===== src/rtl/mc_ctrl_pkg.sv =====
// Shared encodings for the multi-cycle controller: state codes, opcodes,
// PC/RegDst selects, ALU function codes and the decoder output bundle.
package mc_ctrl_pkg;

  localparam logic [2:0] S_IF   = 3'b000;
  localparam logic [2:0] S_ID   = 3'b001;
  localparam logic [2:0] S_AEXE = 3'b110;
  localparam logic [2:0] S_AWB  = 3'b111;
  localparam logic [2:0] S_BEXE = 3'b101;
  localparam logic [2:0] S_CEXE = 3'b010;
  localparam logic [2:0] S_MEM  = 3'b011;
  localparam logic [2:0] S_CWB  = 3'b100;

  localparam logic [5:0] OP_ADD   = 6'b000000;
  localparam logic [5:0] OP_ADDIU = 6'b000010;
  localparam logic [5:0] OP_ANDI  = 6'b010001;
  localparam logic [5:0] OP_ORI   = 6'b010010;
  localparam logic [5:0] OP_SW    = 6'b110000;
  localparam logic [5:0] OP_LW    = 6'b110001;
  localparam logic [5:0] OP_BEQ   = 6'b110100;
  localparam logic [5:0] OP_BNE   = 6'b110101;
  localparam logic [5:0] OP_BLTZ  = 6'b110110;
  localparam logic [5:0] OP_J     = 6'b111000;
  localparam logic [5:0] OP_JR    = 6'b111001;
  localparam logic [5:0] OP_JAL   = 6'b111010;
  localparam logic [5:0] OP_HALT  = 6'b111111;

  localparam logic [2:0] ALU_ADD = 3'b000;
  localparam logic [2:0] ALU_SUB = 3'b001;
  localparam logic [2:0] ALU_OR  = 3'b011;
  localparam logic [2:0] ALU_AND = 3'b100;

  typedef enum logic [1:0] {
    PC_SEQ = 2'b00, PC_BRANCH = 2'b01, PC_RS = 2'b10, PC_JUMP = 2'b11
  } pc_src_e;

  typedef enum logic [1:0] {
    RD_RA = 2'b00, RD_RT = 2'b01, RD_RD = 2'b10
  } reg_dst_e;

  typedef enum logic [2:0] {
    CLS_ALU, CLS_BRANCH, CLS_LOAD, CLS_STORE, CLS_JUMP, CLS_HALT
  } instr_cls_e;

  // valid=0 marks an undefined opcode routed down the ALU path without writeback.
  typedef struct packed {
    instr_cls_e cls;
    logic       valid;
    logic [2:0] alu_op;
    logic       alu_src_b;
    logic       ext_sel;
    reg_dst_e   reg_dst;
  } decode_t;

endpackage


===== src/rtl/mc_ctrl_decode.sv =====
// Combinational opcode decoder: instruction class plus the static datapath
// selects (ALUOp, ALUSrcB, ExtSel, RegDst).
module mc_ctrl_decode
  import mc_ctrl_pkg::*;
(
  input  logic [5:0] opcode_i,
  output decode_t    dec_o
);

  always_comb begin
    dec_o           = '0;
    dec_o.cls       = CLS_ALU;
    dec_o.valid     = 1'b1;
    dec_o.alu_op    = ALU_ADD;
    dec_o.alu_src_b = 1'b0;
    dec_o.ext_sel   = 1'b1;
    dec_o.reg_dst   = RD_RT;
    case (opcode_i)
      OP_ADD:   dec_o.reg_dst = RD_RD;
      OP_ADDIU: dec_o.alu_src_b = 1'b1;
      OP_ANDI: begin
        dec_o.alu_op    = ALU_AND;
        dec_o.alu_src_b = 1'b1;
        dec_o.ext_sel   = 1'b0;
      end
      OP_ORI: begin
        dec_o.alu_op    = ALU_OR;
        dec_o.alu_src_b = 1'b1;
        dec_o.ext_sel   = 1'b0;
      end
      OP_LW: begin
        dec_o.cls       = CLS_LOAD;
        dec_o.alu_src_b = 1'b1;
      end
      OP_SW: begin
        dec_o.cls       = CLS_STORE;
        dec_o.alu_src_b = 1'b1;
      end
      OP_BEQ, OP_BNE, OP_BLTZ: begin
        dec_o.cls    = CLS_BRANCH;
        dec_o.alu_op = ALU_SUB;
      end
      OP_J, OP_JR: dec_o.cls = CLS_JUMP;
      OP_JAL: begin
        dec_o.cls     = CLS_JUMP;
        dec_o.reg_dst = RD_RA;
      end
      OP_HALT: dec_o.cls = CLS_HALT;
      default: dec_o.valid = 1'b0;
    endcase
  end

endmodule


===== src/rtl/mc_control_fsm.sv =====
// Multi-cycle IF/ID/EXE/MEM/WB sequencer driving every datapath enable.
// Optional MC_PERF_CNT_EN adds cycle_cnt/instr_cnt performance counters.
module mc_control_fsm
  import mc_ctrl_pkg::*;
(
  input  logic       CLK,
  input  logic       RST,
  input  logic [5:0] opcode,
  input  logic       zero,
  input  logic       sign,
  output logic       PCWre,
  output logic [1:0] PCSrc,
  output logic       IRWre,
  output logic       RegWre,
  output logic [1:0] RegDst,
  output logic       ALUSrcB,
  output logic [2:0] ALUOp,
  output logic       ExtSel,
  output logic       mRD,
  output logic       mWR,
  output logic       DBDataSrc,
  output logic       HALT,
  output logic [2:0] state
`ifdef MC_PERF_CNT_EN
  ,
  output logic [31:0] cycle_cnt,
  output logic [31:0] instr_cnt
`endif
);

  decode_t    dec;
  logic [2:0] state_q, state_d;
  logic       halted_q, halted_d;
  logic       taken;
  logic       pc_we, ir_we, reg_we, rd_en, wr_en, db_src;
  pc_src_e    pc_src;

  mc_ctrl_decode u_decode (
    .opcode_i (opcode),
    .dec_o    (dec)
  );

  always_comb begin
    state_d  = state_q;
    halted_d = halted_q;
    case (state_q)
      S_IF:   if (!halted_q) state_d = S_ID;
      S_ID: begin
        case (dec.cls)
          CLS_JUMP:              state_d = S_IF;
          CLS_HALT: begin
            state_d  = S_IF;
            halted_d = 1'b1;
          end
          CLS_BRANCH:            state_d = S_BEXE;
          CLS_LOAD, CLS_STORE:   state_d = S_CEXE;
          default:               state_d = S_AEXE;
        endcase
      end
      S_AEXE: state_d = S_AWB;
      S_CEXE: state_d = S_MEM;
      S_MEM:  state_d = (dec.cls == CLS_LOAD) ? S_CWB : S_IF;
      default: state_d = S_IF;
    endcase
  end

  always_ff @(posedge CLK) begin
    if (RST) begin
      state_q  <= S_IF;
      halted_q <= 1'b0;
    end else begin
      state_q  <= state_d;
      halted_q <= halted_d;
    end
  end

  // Each branch looks only at its own flag, so zero and sign may both be set.
  assign taken = ((opcode == OP_BEQ) && zero) || ((opcode == OP_BNE) && !zero) ||
                 ((opcode == OP_BLTZ) && sign);

  always_comb begin
    pc_we  = 1'b0;
    ir_we  = 1'b0;
    reg_we = 1'b0;
    rd_en  = 1'b0;
    wr_en  = 1'b0;
    db_src = 1'b0;
    pc_src = PC_SEQ;
    case (state_q)
      S_IF: ir_we = 1'b1;
      S_ID: begin
        if (dec.cls == CLS_JUMP) begin
          pc_we  = 1'b1;
          pc_src = (opcode == OP_JR) ? PC_RS : PC_JUMP;
          reg_we = (opcode == OP_JAL);
        end
      end
      S_AWB: begin
        pc_we  = 1'b1;
        reg_we = dec.valid;
      end
      S_BEXE: begin
        pc_we  = 1'b1;
        pc_src = taken ? PC_BRANCH : PC_SEQ;
      end
      S_MEM: begin
        if (dec.cls == CLS_LOAD) begin
          rd_en = 1'b1;
        end else begin
          wr_en = 1'b1;
          pc_we = 1'b1;
        end
      end
      S_CWB: begin
        pc_we  = 1'b1;
        reg_we = 1'b1;
        db_src = 1'b1;
      end
      default: pc_we = 1'b0;
    endcase
  end

  // Reset and halt suppress every write so no partial instruction commits.
  assign PCWre     = pc_we  && !RST && !halted_q;
  assign IRWre     = ir_we  && !RST && !halted_q;
  assign RegWre    = reg_we && !RST && !halted_q;
  assign mWR       = wr_en  && !RST && !halted_q;
  assign mRD       = rd_en  && !RST;
  assign PCSrc     = RST ? 2'b00 : pc_src;
  assign DBDataSrc = db_src;
  assign RegDst    = dec.reg_dst;
  assign ALUOp     = dec.alu_op;
  assign ALUSrcB   = dec.alu_src_b;
  assign ExtSel    = dec.ext_sel;
  assign HALT      = halted_q;
  assign state     = state_q;

`ifdef MC_PERF_CNT_EN
  logic [31:0] cycle_cnt_q, instr_cnt_q;

  always_ff @(posedge CLK) begin
    if (RST) begin
      cycle_cnt_q <= '0;
      instr_cnt_q <= '0;
    end else if (!halted_q) begin
      cycle_cnt_q <= cycle_cnt_q + 32'd1;
      if (PCWre) instr_cnt_q <= instr_cnt_q + 32'd1;
    end
  end

  assign cycle_cnt = cycle_cnt_q;
  assign instr_cnt = instr_cnt_q;
`endif

endmodule

===== config.mk =====
export PLATFORM = ihp-sg13g2
export DESIGN_NAME = mc_control_fsm
export DESIGN_NICKNAME = d
export VERILOG_FILES = /design/src/rtl/mc_ctrl_pkg.sv /design/src/rtl/mc_ctrl_decode.sv /design/src/rtl/mc_control_fsm.sv
export SDC_FILE = /design/constraint.sdc
export NUM_CORES = 1
export LEC_CHECK = 0
export BUFFER_PORTS_ARGS = -buffer_cell sg13g2_buf_1
export CAP_MARGIN = 15
export CORE_AREA = 25 25 88 91
export DETAILED_ROUTE_END_ITERATION = 10
export DIE_AREA = 0 0 113 116
export PLACE_DENSITY = 0.64
export REMOVE_ABC_BUFFERS = 1
export SYNTH_ARGS = -nofsm -noshare
export SYNTH_HDL_FRONTEND = slang
export SYNTH_SLANG_ARGS = --single-unit

===== constraint.sdc =====
create_clock -name CLK -period 0.9 [get_ports CLK]
set_input_delay 0.09 -clock CLK [delete_from_list [all_inputs] [get_ports CLK]]
set_output_delay 0.09 -clock CLK [all_outputs]
set_load 0.02 [all_outputs]

* Yosys cells after proc, flatten, opt, wreduce, memory -nomap -nowiden
Index checks and enable logic that the tools add are counted.
** Word-level totals
- Memory bits (writable) :: 0
- Flip-flop bits (word level) :: 4
- Logic and storage cells :: 80
- ROM bits :: 0
- Memories kept :: 0
- Input port bits :: 10
- Latch bits :: 0
** Cells by class
- Div/mod/pow operators :: 0
- Multipliers :: 0
- Equality and inequality tests :: 25
- Reductions and logical operators :: 28
- Add/sub/neg operators :: 0
- Bitwise logic cells :: 0
- Shift operators :: 0
- Magnitude comparators :: 0
- Mux-type cells :: 25
** Operator list (number)
- equality test 6 bit, second input constant :: 9
- one-hot mux 3 bit (5 select lines) :: 2
- equality test 3 bit, second input constant :: 6
- one-hot mux 3 bit (3 select lines) :: 2
- two-way mux 1 bit :: 13
- OR reduction 13 bit :: 1
- equality test 3 x 2 -> 1 bit, second input constant :: 4
- equality test 6 x 5 -> 1 bit, second input constant :: 2
- logical AND 1 bit :: 12
- OR reduction 3 bit :: 3
- one-hot mux 2 bit (2 select lines) :: 2
- equality test 3 x 1 -> 1 bit, second input constant :: 2
- equality test 6 x 2 -> 1 bit, second input constant :: 1
- zero test 6 bit :: 1
- two-way mux 3 bit :: 2
- one-hot mux 1 bit (3 select lines) :: 2
- OR reduction 2 bit :: 3
- OR reduction 5 bit :: 1
- two-way mux 2 bit :: 2
- zero test 1 bit :: 3
- zero test 3 bit :: 1
- logical OR 1 bit :: 2
- != test 2 bit, second input constant :: 1
- AND reduction 2 bit :: 1

* Depth between registers and ports, before layout
Gate-level depths: netlist of run 1.
- Word-level depth :: 8
- Depth in mapped cells :: 7

* Modules after synthesis
Synthesis of run 1 repeated with hierarchy kept, for this count alone.
** Second synthesis, totals
- Cell total of the unflattened synthesis :: 110
- Area total of the unflattened synthesis :: 1231.9 µm²
** By module, submodules not included
- mc_control_fsm :: sequential area each 196.0 µm², times used 1, cells an instance 64, area each 791.0 µm²
- mc_ctrl_decode :: sequential area each 0.0 µm², times used 1, cells an instance 46, area each 440.9 µm²

* Worst setup path before layout of run 1
OpenSTA, ideal clock, no wires.
- Path kind :: input -> output
- Start point :: input opcode[2]
- End point :: output RegDst[0]
- Stages :: 4
- Required time :: 810 ps
- Data arrival time :: 864 ps
- Path slack :: -54 ps
- Cells stage by stage :: buf_8 > or2_1 > nor4_1 > nor2_1
** Between the ends
- Longest elaborated chain between the ends :: 2
- Elaborated cells on any way between the ends :: 3
- Classes of those cells :: 1 x eq/ne; 1 x mux; 1 x reduce/logical
** RTL lines
- start, declared :: line mc_control_fsm.sv:8 : input logic [5:0] opcode,
- equality test 6 bit / zero test 6 bit (equally long branches) :: line mc_ctrl_decode.sv:18 : case (opcode_i)
- one-hot mux 2 bit (2 select lines) (*) :: line mc_ctrl_decode.sv:18
- end, declared :: line mc_control_fsm.sv:15 : output logic [1:0] RegDst,
Every way passes the cells marked *; elsewhere a longest branch is shown, timed or not.

* Worst setup path after layout of run 1
- Start point :: register state_q[0], in the netlist state[0]
- End point :: output PCWre
** Between the ends
- Longest elaborated chain between the ends :: 5
- Elaborated cells on any way between the ends :: 9
- Classes of those cells :: 5 x eq/ne; 1 x mux; 3 x reduce/logical
** RTL lines
- start, declared :: line mc_control_fsm.sv:32 : logic [2:0] state_q, state_d;
- start signal, assigned :: line mc_control_fsm.sv:72 : state_q <= state_d;
- equality test 3 bit :: line mc_control_fsm.sv:89 : case (state_q)
- OR reduction 3 bit (no source line)
- one-hot mux 1 bit (3 select lines) (*) :: line mc_control_fsm.sv:89
- logical AND 1 bit (*) (2 in series) :: line mc_control_fsm.sv:124 : assign PCWre = pc_we && !RST && !halted_q;
- end, declared :: line mc_control_fsm.sv:11 : output logic PCWre,
Marks and branches as above.

==> results.cfg, run 1 <==
[cts]
root_buffer = buf_2
hold_buffers = 0
insertion_delay_ns = 0.15
cts-buffers-inserted = 3
path_clk_slew_ns = 0.04
cts_max_level = 1
cts_max_path_buffers = 2
cts_sinks = 4
cts_tree = done

[floorplanning]
rows = 17
core_sq_um = 4010
die_h_um = 116
fp.dieArea_sq_um = 13110
nWellTaps = 0
die_w_um = 113
io_pins = 29
initial_core_util_pct = 29.41

[worst_setup_path]
worstPathMaxFanout = 6
crit_chain = buf_2 > buf_8 > o21ai_1 > a221oi_1 > buf_2
crit_type = reg2out
start_kind = flop
cp_slowest_stage_delay_ns = 0.21
worstPathRequired_ns = 0.81
crit_slowest_cell = dfrbpq_2
crit_arrival_ns = 0.92
cp-end-kind = output port
cp_common_cell = buf_2

[placement]
placedCellCount = 173
dp_slack_ns = -0.1156
place_hpwl_um = 3117
gp_congestion = 0.5285
placed_cell_area_sq_um = 1613
io_buffers = 28

[routing]
vias = 1075
drc_errors = 0
drtAntennaViolNets = 0
via_per_inst = 5.541
post_drt_wl_per_cell_um = 22.34
drt-total-wl_um = 4334
firstDrtPassIters = 4
first_iter_violations = 83

[outcome]
status = complete, but fails checks
violations = negative setup slack

[timing]
slew_viol_final = 0
fanout_violations = 0
worst_pin_slew_ns = 0.1567
final_hold_viol_count = 0
min_period_over_period_pct = 112.6
tns_ns = -0.4101
worst_slack_ns = -0.1136
rsz0062_at_grt = yes
fin_skew_ns = 0.008936
period_minus_slack_ns = 1.014
max_slew_margin_pct = 93.75
setup_viol = 7
whs_ns = 0.2709
fmaxAchievable_mhz = 986.6

[pwr]
power.density_nw_per_um2 = 402.4
power_leakage_nw = 129.7
peakVddDrop_uv = 5084
power_mw = 0.8687

[global_routing]
grt_use_total_pct = 4.266
grt_max_degree = 9
grt_first_pass_wirelength_um = 6292
grt_pass1_vias = 1045
overflow = 0
antenna_found_initial = 0

[cells_and_area]
fillers = 248
fin_cells = 194
utilization_pct = 53.85
area_growth_pct = 83.08
drive_above_1_share_pct = 29.90
finalInstanceArea_sq_um = 2159
layout.nets = 206
diodes = 0

[synth]
ys_seq_area_share_pct = 16.62
syn_avg_cell_area_sq_um = 11.34
synthFlopType = dfrbpq_1
netlist_area_sq_um = 1179
synth_warnings = 1
synth.distinct_cells = 28
synthCells = 104
synth-seq-cells = 4

[flow_run]
drv_cap = 0

[min_path]
hp-class = in2reg
power by group:
part / switching (mW) / internal, mW / total, mW
Clock: 0.0540 / 0.0652 / 0.119
Sequential: 0.0146 / 0.269 / 0.284
Combinational: 0.225 / 0.240 / 0.465
Total: 0.294 / 0.575 / 0.869
per-layer routing:
metal,routed length [um],global-route usage [%]
Metal3,1748,6.271
Metal2,2320,10.65
Metal4,265,0.6329
Metal5,0,0
timing repair:
action / CTS / global route
setup endpoints to repair: 13 / 16
setup buffers: 13 / 6
gates resized for setup: 42 / 21
pin swaps: 12 / 13
cell usage in the layout (no fill, tap or decap):
cell type  instances
nand2b_1           4
buf_2             21
xnor2_1            1
and2_1             3
or3_1              1
a22oi_1            3
nand2_2            2
nor3_1             3
and4_1             1
nor3_2             3
a21oi_2            3
inv_2              1
nor4_2             3
nor2b_2            1
nand3_1            2
or2_1              4
buf_8             11
a21o_1             2
nand3b_1           1
xor2_1             1
a221oi_1           3
o21ai_1           11
nor2_2             3
buf_1             58
and2_2             1
nor2_1            16
a21oi_1            1
nand4_1            3
buf_16             2
inv_1              5
nor2b_1            3
tiehi              4
buf_4              3
nand2_1            4
nor4_1             2
dfrbpq_2           4
synthesized netlist by cell type, types with 2 or more instances:
| cell | count | area share (%) |
|---|---|---|
| a221oi_1 | 3 | 3.7 |
| inv_1 | 5 | 2.3 |
| buf_4 | 5 | 6.2 |
| o21ai_1 | 11 | 8.5 |
| nand2_1 | 6 | 3.7 |
| nor4_1 | 5 | 4.6 |
| a21o_1 | 2 | 2.2 |
| nand4_1 | 3 | 2.8 |
| nor2b_1 | 4 | 3.1 |
| nor2_1 | 18 | 11 |
| a21oi_1 | 4 | 3.1 |
| nand2b_1 | 4 | 3.1 |
| or2_1 | 4 | 3.1 |
| buf_8 | 3 | 6.0 |
| dfrbpq_1 | 4 | 17 |
| nor3_1 | 6 | 4.6 |
| and2_1 | 3 | 2.3 |
| nand3_1 | 2 | 1.5 |
| a22oi_1 | 3 | 2.8 |
critical path, delay by kind of cell, from the launching register on:
family,cells,cell delay (ns)
flops,1,0.21
buf+inv,3,0.33
compound gates,2,0.23
state kept, by name, indices dropped and copies added (netlist names):
name,flops
state,3
HALT,1
final cells by class:
class / instances / area (sq um) / area share [%]
Multi-Input combinational cell: 85 / 887.2 / 41.09
Inverter: 6 / 34.47 / 1.597
Clock buffer: 3 / 27.22 / 1.261
Tie cell: 4 / 29.03 / 1.345
Sequential cell: 4 / 203.2 / 9.412
Timing Repair Buffer: 92 / 978.0 / 45.29
final timing paths:
check	start	endpoint	slack (ns)	cells past startpoint
hold reg to reg	HALT$_SDFFE_PP0P_	HALT$_SDFFE_PP0P_	0.34	2
setup reg to reg	state[0]$_SDFFE_PP0P_	state[2]$_SDFFE_PP0P_	-0.02	7
setup / recovery	state[0]$_SDFFE_PP0P_	PCWre	-0.11	5
hold / removal	RST	state[0]$_SDFFE_PP0P_	0.27	3
cells by family (layout without fill, tap and decap cells):
logic type / count (synthesis) / count (layout) / share of synthesized area, %
compound gates: 23 / 23 / 20.15
xor+xnor: 2 / 2 / 2.462
buf+inv: 14 / 101 / 15.08
flops: 4 / 4 / 16.62
other cells: 1 / 4 / 0.6154
simple gates: 60 / 60 / 45.08
Power figures use the tool's default switching activity.
==> run 2, diff against run 1 <==
==> constraint.sdc (replaced) <==
create_clock -name CLK -period 0.9 [get_ports CLK]
set_input_delay 0.045 -clock CLK [delete_from_list [all_inputs] [get_ports CLK]]
set_output_delay 0.045 -clock CLK [all_outputs]
set_load 0.02 [all_outputs]
==> results.cfg, run 2 (synthesized netlist as in run 1, its figures left out) <==
[outcome]
status = complete, but fails checks
violations = negative setup slack

[global_routing]
antenna_found_initial = 0
grt_use_total_pct = 3.499
grt_max_degree = 9
overflow = 0
grt_first_pass_wirelength_um = 5241
grt_pass1_vias = 928

[cells_and_area]
area_growth_pct = 42.15
drive_above_1_share_pct = 21.21
final_cell_mix = buf_1 (48), nor2_1 (17), buf_2 (15)
diodes = 0
largest_reg_flops = 3
layout.nets = 177
final_common_cell = buf_1

[worst_setup_path]
cp_common_cell = buf_1
cp-end-kind = output port
startpoint = opcode[3]
r2r_end = state[0]$_SDFFE_PP0P_
cp_slowest_stage_delay_ns = 0.17
crit_arrival_ns = 0.86
worstPathMaxFanout = 4
crit_chain = buf_1 > nand3_1 > or2_1 > buf_1 > or3_1 > a21oi_2 > buf_8
crit_slowest_cell = or2_1
path_buf_inv = 3
endpoint = PCSrc[0]
reg2reg_depth = 5
crit_type = in2out
worstPathRequired_ns = 0.85
critPathTopFamily = simple AND/OR/NAND/NOR gates
path_depth = 7
r2r-start = state[0]$_SDFFE_PP0P_
rrSetupSlack_ns = 0.08
start_kind = primary input

[timing]
setup_viol = 2
rsz0062_at_grt = yes
period_minus_slack_ns = 0.9076
slew_viol_final = 0
tns_ns = -0.009209
worst_pin_slew_ns = 0.1384
worst_slack_ns = -0.007615
final_hold_viol_count = 0
min_period_over_period_pct = 100.8
fin_skew_ns = 0.001959
fmaxAchievable_mhz = 1102
max_slew_margin_pct = 94.48
fanout_violations = 0

[pwr]
power_leakage_nw = 148.1
power.density_nw_per_um2 = 420.6
peakVddDrop_uv = 2286
power_mw = 0.7051

[cts]
path_clk_slew_ns = 0.03
cts_tree = done
cts_max_level = 1
insertion_delay_ns = 0.13
cts-buffers-inserted = 3
cts_sinks = 4
cts_max_path_buffers = 2
hold_buffers = 0
root_buffer = buf_2

[routing]
post_drt_wl_per_cell_um = 19.79
via_per_inst = 5.364
drtAntennaViolNets = 0
drt-total-wl_um = 3265
first_iter_violations = 98
firstDrtPassIters = 4
vias = 885
drc_errors = 0

[floorplanning]
fp.dieArea_sq_um = 13110
nWellTaps = 0
die_w_um = 113
io_pins = 29
die_h_um = 116
core_sq_um = 4010
rows = 17
initial_core_util_pct = 29.41

[flow_run]
drv_cap = 0

[placement]
io_buffers = 28
gp_congestion = 0.5220
place_hpwl_um = 2816
dp_slack_ns = -0.01807

[min_path]
hp-class = in2reg
[run 2: changes by cell type in the layout (fill, tap and decap cells not counted), sizes merged]
cell and change:
buf -29
[run 2: stage by stage]
stage	utilization (%)	cells	hold WS, ns	instance area (sq um)
6_report	41.81	165	0.1207	1677
5_1_grt	41.81	165	0.1335	1677
4_1_cts	39.23	162	0.1063	1573
3_5_place_dp	37.06	157	0.2521	1486
3_3_place_gp	37.06	157	0.2497	1486
2_1_floorplan	-	99	0.09772	1058
[run 2: final cells by class]
class / count / area [sq um]
fillers: 283 / 2333
multi-input cells: 85 / 861.8
repair buffers: 63 / 518.9
flip-flops and latches: 4 / 203.2
inverters: 6 / 36.29
tie cells: 4 / 29.03
clock buffers: 3 / 27.22
[run 2: power by group]
group          switching (mW)  total, mW  internal [mW]
Clock                  0.0427      0.108         0.0649
Sequential             0.0139      0.284          0.270
Combinational           0.182      0.314          0.132
[run 2: timing repair]
item | in CTS | in global routing
setup buffers | 2 | 3
endpoints found under the hold margin | 0 | 0
gates cloned | 0 | 0
pin swaps | 2 | 9
resized for setup | 14 | 14
endpoints found under the setup margin | 6 | 8
[run 2: how the worst min path moves through the flow]
stage	startpoint	end	cells after the start
after floorplan	RST	state[1]$_SDFFE_PP0P_	1
after global placement	RST	state[0]$_SDFFE_PP0P_	2
after detailed placement	RST	state[0]$_SDFFE_PP0P_	2
after CTS	RST	state[0]$_SDFFE_PP0P_	2
after global routing	RST	state[0]$_SDFFE_PP0P_	2
final	RST	state[0]$_SDFFE_PP0P_	2
[run 2: routing by layer]
layer   part of all wire, %  GRT usage (%)  routed length [um]
Metal3                   50          6.439                1619
Metal5                    0              0                   0
Metal2                   50          7.630                1623
Metal4                 0.67              0                  22
==> run 3, diff against run 2 <==
--- a/config.mk
+++ b/config.mk
@@ -5,7 +5,7 @@
 export SDC_FILE = /design/constraint.sdc
 export NUM_CORES = 1
 export LEC_CHECK = 0
-export BUFFER_PORTS_ARGS = -buffer_cell sg13g2_buf_1
+export BUFFER_PORTS_ARGS = -buffer_cell sg13g2_buf_2
 export CAP_MARGIN = 15
 export CORE_AREA = 25 25 88 91
 export DETAILED_ROUTE_END_ITERATION = 10
==> results.cfg, run 3 (synthesized netlist as in run 1, its figures left out) <==
[worst_setup_path]
cp_common_cell = buf_2
rrSetupSlack_ns = 0.07
r2r-start = state[0]$_SDFFE_PP0P_
r2r_end = state[0]$_SDFFE_PP0P_
cp_slowest_stage_delay_ns = 0.22
crit_arrival_ns = 0.85
worstPathRequired_ns = 0.85
crit_chain = buf_2 > nand4_1 > o21ai_1 > buf_2
reg2reg_depth = 5
crit_type = reg2out
start_kind = flop
cp-end-kind = output port
worstPathMaxFanout = 8
crit_slowest_cell = dfrbpq_2

[cells_and_area]
fin_cells = 151
drive_above_1_share_pct = 33.77
fillers = 286
layout.nets = 163
finalInstanceArea_sq_um = 1575
diodes = 0
largest_reg_flops = 3
final_common_cell = buf_2
final_cell_mix = buf_2 (36), nor2_1 (17), buf_1 (14)
area_growth_pct = 33.54

[routing]
first_iter_violations = 110
drt-total-wl_um = 3280
firstDrtPassIters = 4
drc_errors = 0
via_per_inst = 5.722
drtAntennaViolNets = 0
post_drt_wl_per_cell_um = 21.72
vias = 864

[cts]
path_clk_slew_ns = 0.03
cts_sinks = 4
cts-buffers-inserted = 3
cts_max_path_buffers = 2
root_buffer = buf_2
cts_max_level = 1
cts_tree = done
insertion_delay_ns = 0.13

[min_path]
min_from = RST
holdPathEnd = state[2]$_SDFFE_PP0P_
min_delay_path_depth = 4
hp-class = in2reg

[timing]
rsz0062_at_grt = yes
worst_slack_ns = 0.003441
fin_skew_ns = 0.001088
max_slew_margin_pct = 94.42
final_hold_viol_count = 0
tns_ns = 0
fmaxAchievable_mhz = 1115
worst_pin_slew_ns = 0.1399
setup_viol = 0
period_minus_slack_ns = 0.8966
min_period_over_period_pct = 99.62
fanout_violations = 0
slew_viol_final = 0

[global_routing]
grt_use_total_pct = 3.374
overflow = 0
grt_first_pass_wirelength_um = 5040
grt_max_degree = 9
antenna_found_initial = 0
grt_pass1_vias = 828

[floorplanning]
fp.dieArea_sq_um = 13110
rows = 17
io_pins = 29
initial_core_util_pct = 29.41
core_sq_um = 4010
die_h_um = 116
nWellTaps = 0
die_w_um = 113

[placement]
placedCellCount = 143
dp_slack_ns = 0.01387
gp_congestion = 0.5290
placed_cell_area_sq_um = 1448
io_buffers = 28
place_hpwl_um = 2720

[outcome]
status = completed

[pwr]
power.density_nw_per_um2 = 440.1
power_mw = 0.6931
peakVddDrop_uv = 1557
power_leakage_nw = 155.0

[flow_run]
drv_cap = 0
## run 3: final cells by class
type	count	area, sq um	area share (%)
Sequential cell	4	201.4	12.79
Inverter	6	38.10	2.419
Timing Repair Buffer	49	448.2	28.46
Tie cell	4	29.03	1.843
Clock buffer	3	27.22	1.728
Multi-Input combinational cell	85	831.0	52.76
## run 3: critical path: cells and delay by family, from the launching register on
kind / cells / cell delay (ns)
buffers and inverters: 2 / 0.26
DFF: 1 / 0.22
and+or+nand+nor: 1 / 0.13
AOI/OAI and AO/OA: 1 / 0.11
## run 3: stage by stage
step,utilization (%),hold WS [ns]
after detailed placement,36.11,0.3158
after global routing,39.28,0.2277
after global placement,36.11,0.3227
after CTS,37.83,0.1915
final,39.28,0.2200
after floorplan,-,0.09772
## run 3: timing repair
item                       4_1_cts  5_1_grt
setup buffers                    2        3
pin swaps                        3        6
setup endpoints to repair        8        8
gates resized for setup         10        5
hold buffers                     0        0
## run 3: power breakdown
| group | switching [mW] | total [mW] | internal [mW] |
|---|---|---|---|
| clock | 0.0423 | 0.107 | 0.0649 |
| sequential | 0.0159 | 0.285 | 0.269 |
| combinational | 0.174 | 0.300 | 0.127 |
## run 3: worst max-delay path by stage
stage | to | from | depth (start not counted)
after global routing | PCWre | state[0]$_SDFFE_PP0P_ | 4
after CTS | RegWre | state[0]$_SDFFE_PP0P_ | 4
after global placement | PCSrc[0] | opcode[5] | 7
final | RegWre | state[0]$_SDFFE_PP0P_ | 4
after floorplan | state[0]$_SDFFE_PP0P_ | state[0]$_SDFFE_PP0P_ | 4
after detailed placement | PCSrc[0] | opcode[5] | 7
## run 3: layer usage
metal | vias to the layer above | global-route usage (%) | share of wire (%) | routed length [um]
Metal1 | 455 | - | - | -
Metal2 | 391 | 8.122 | 49 | 1610
Metal3 | 18 | 5.599 | 49 | 1614
Metal4 | 0 | 0 | 1.7 | 55
Metal5 | - | 0 | 0 | 0
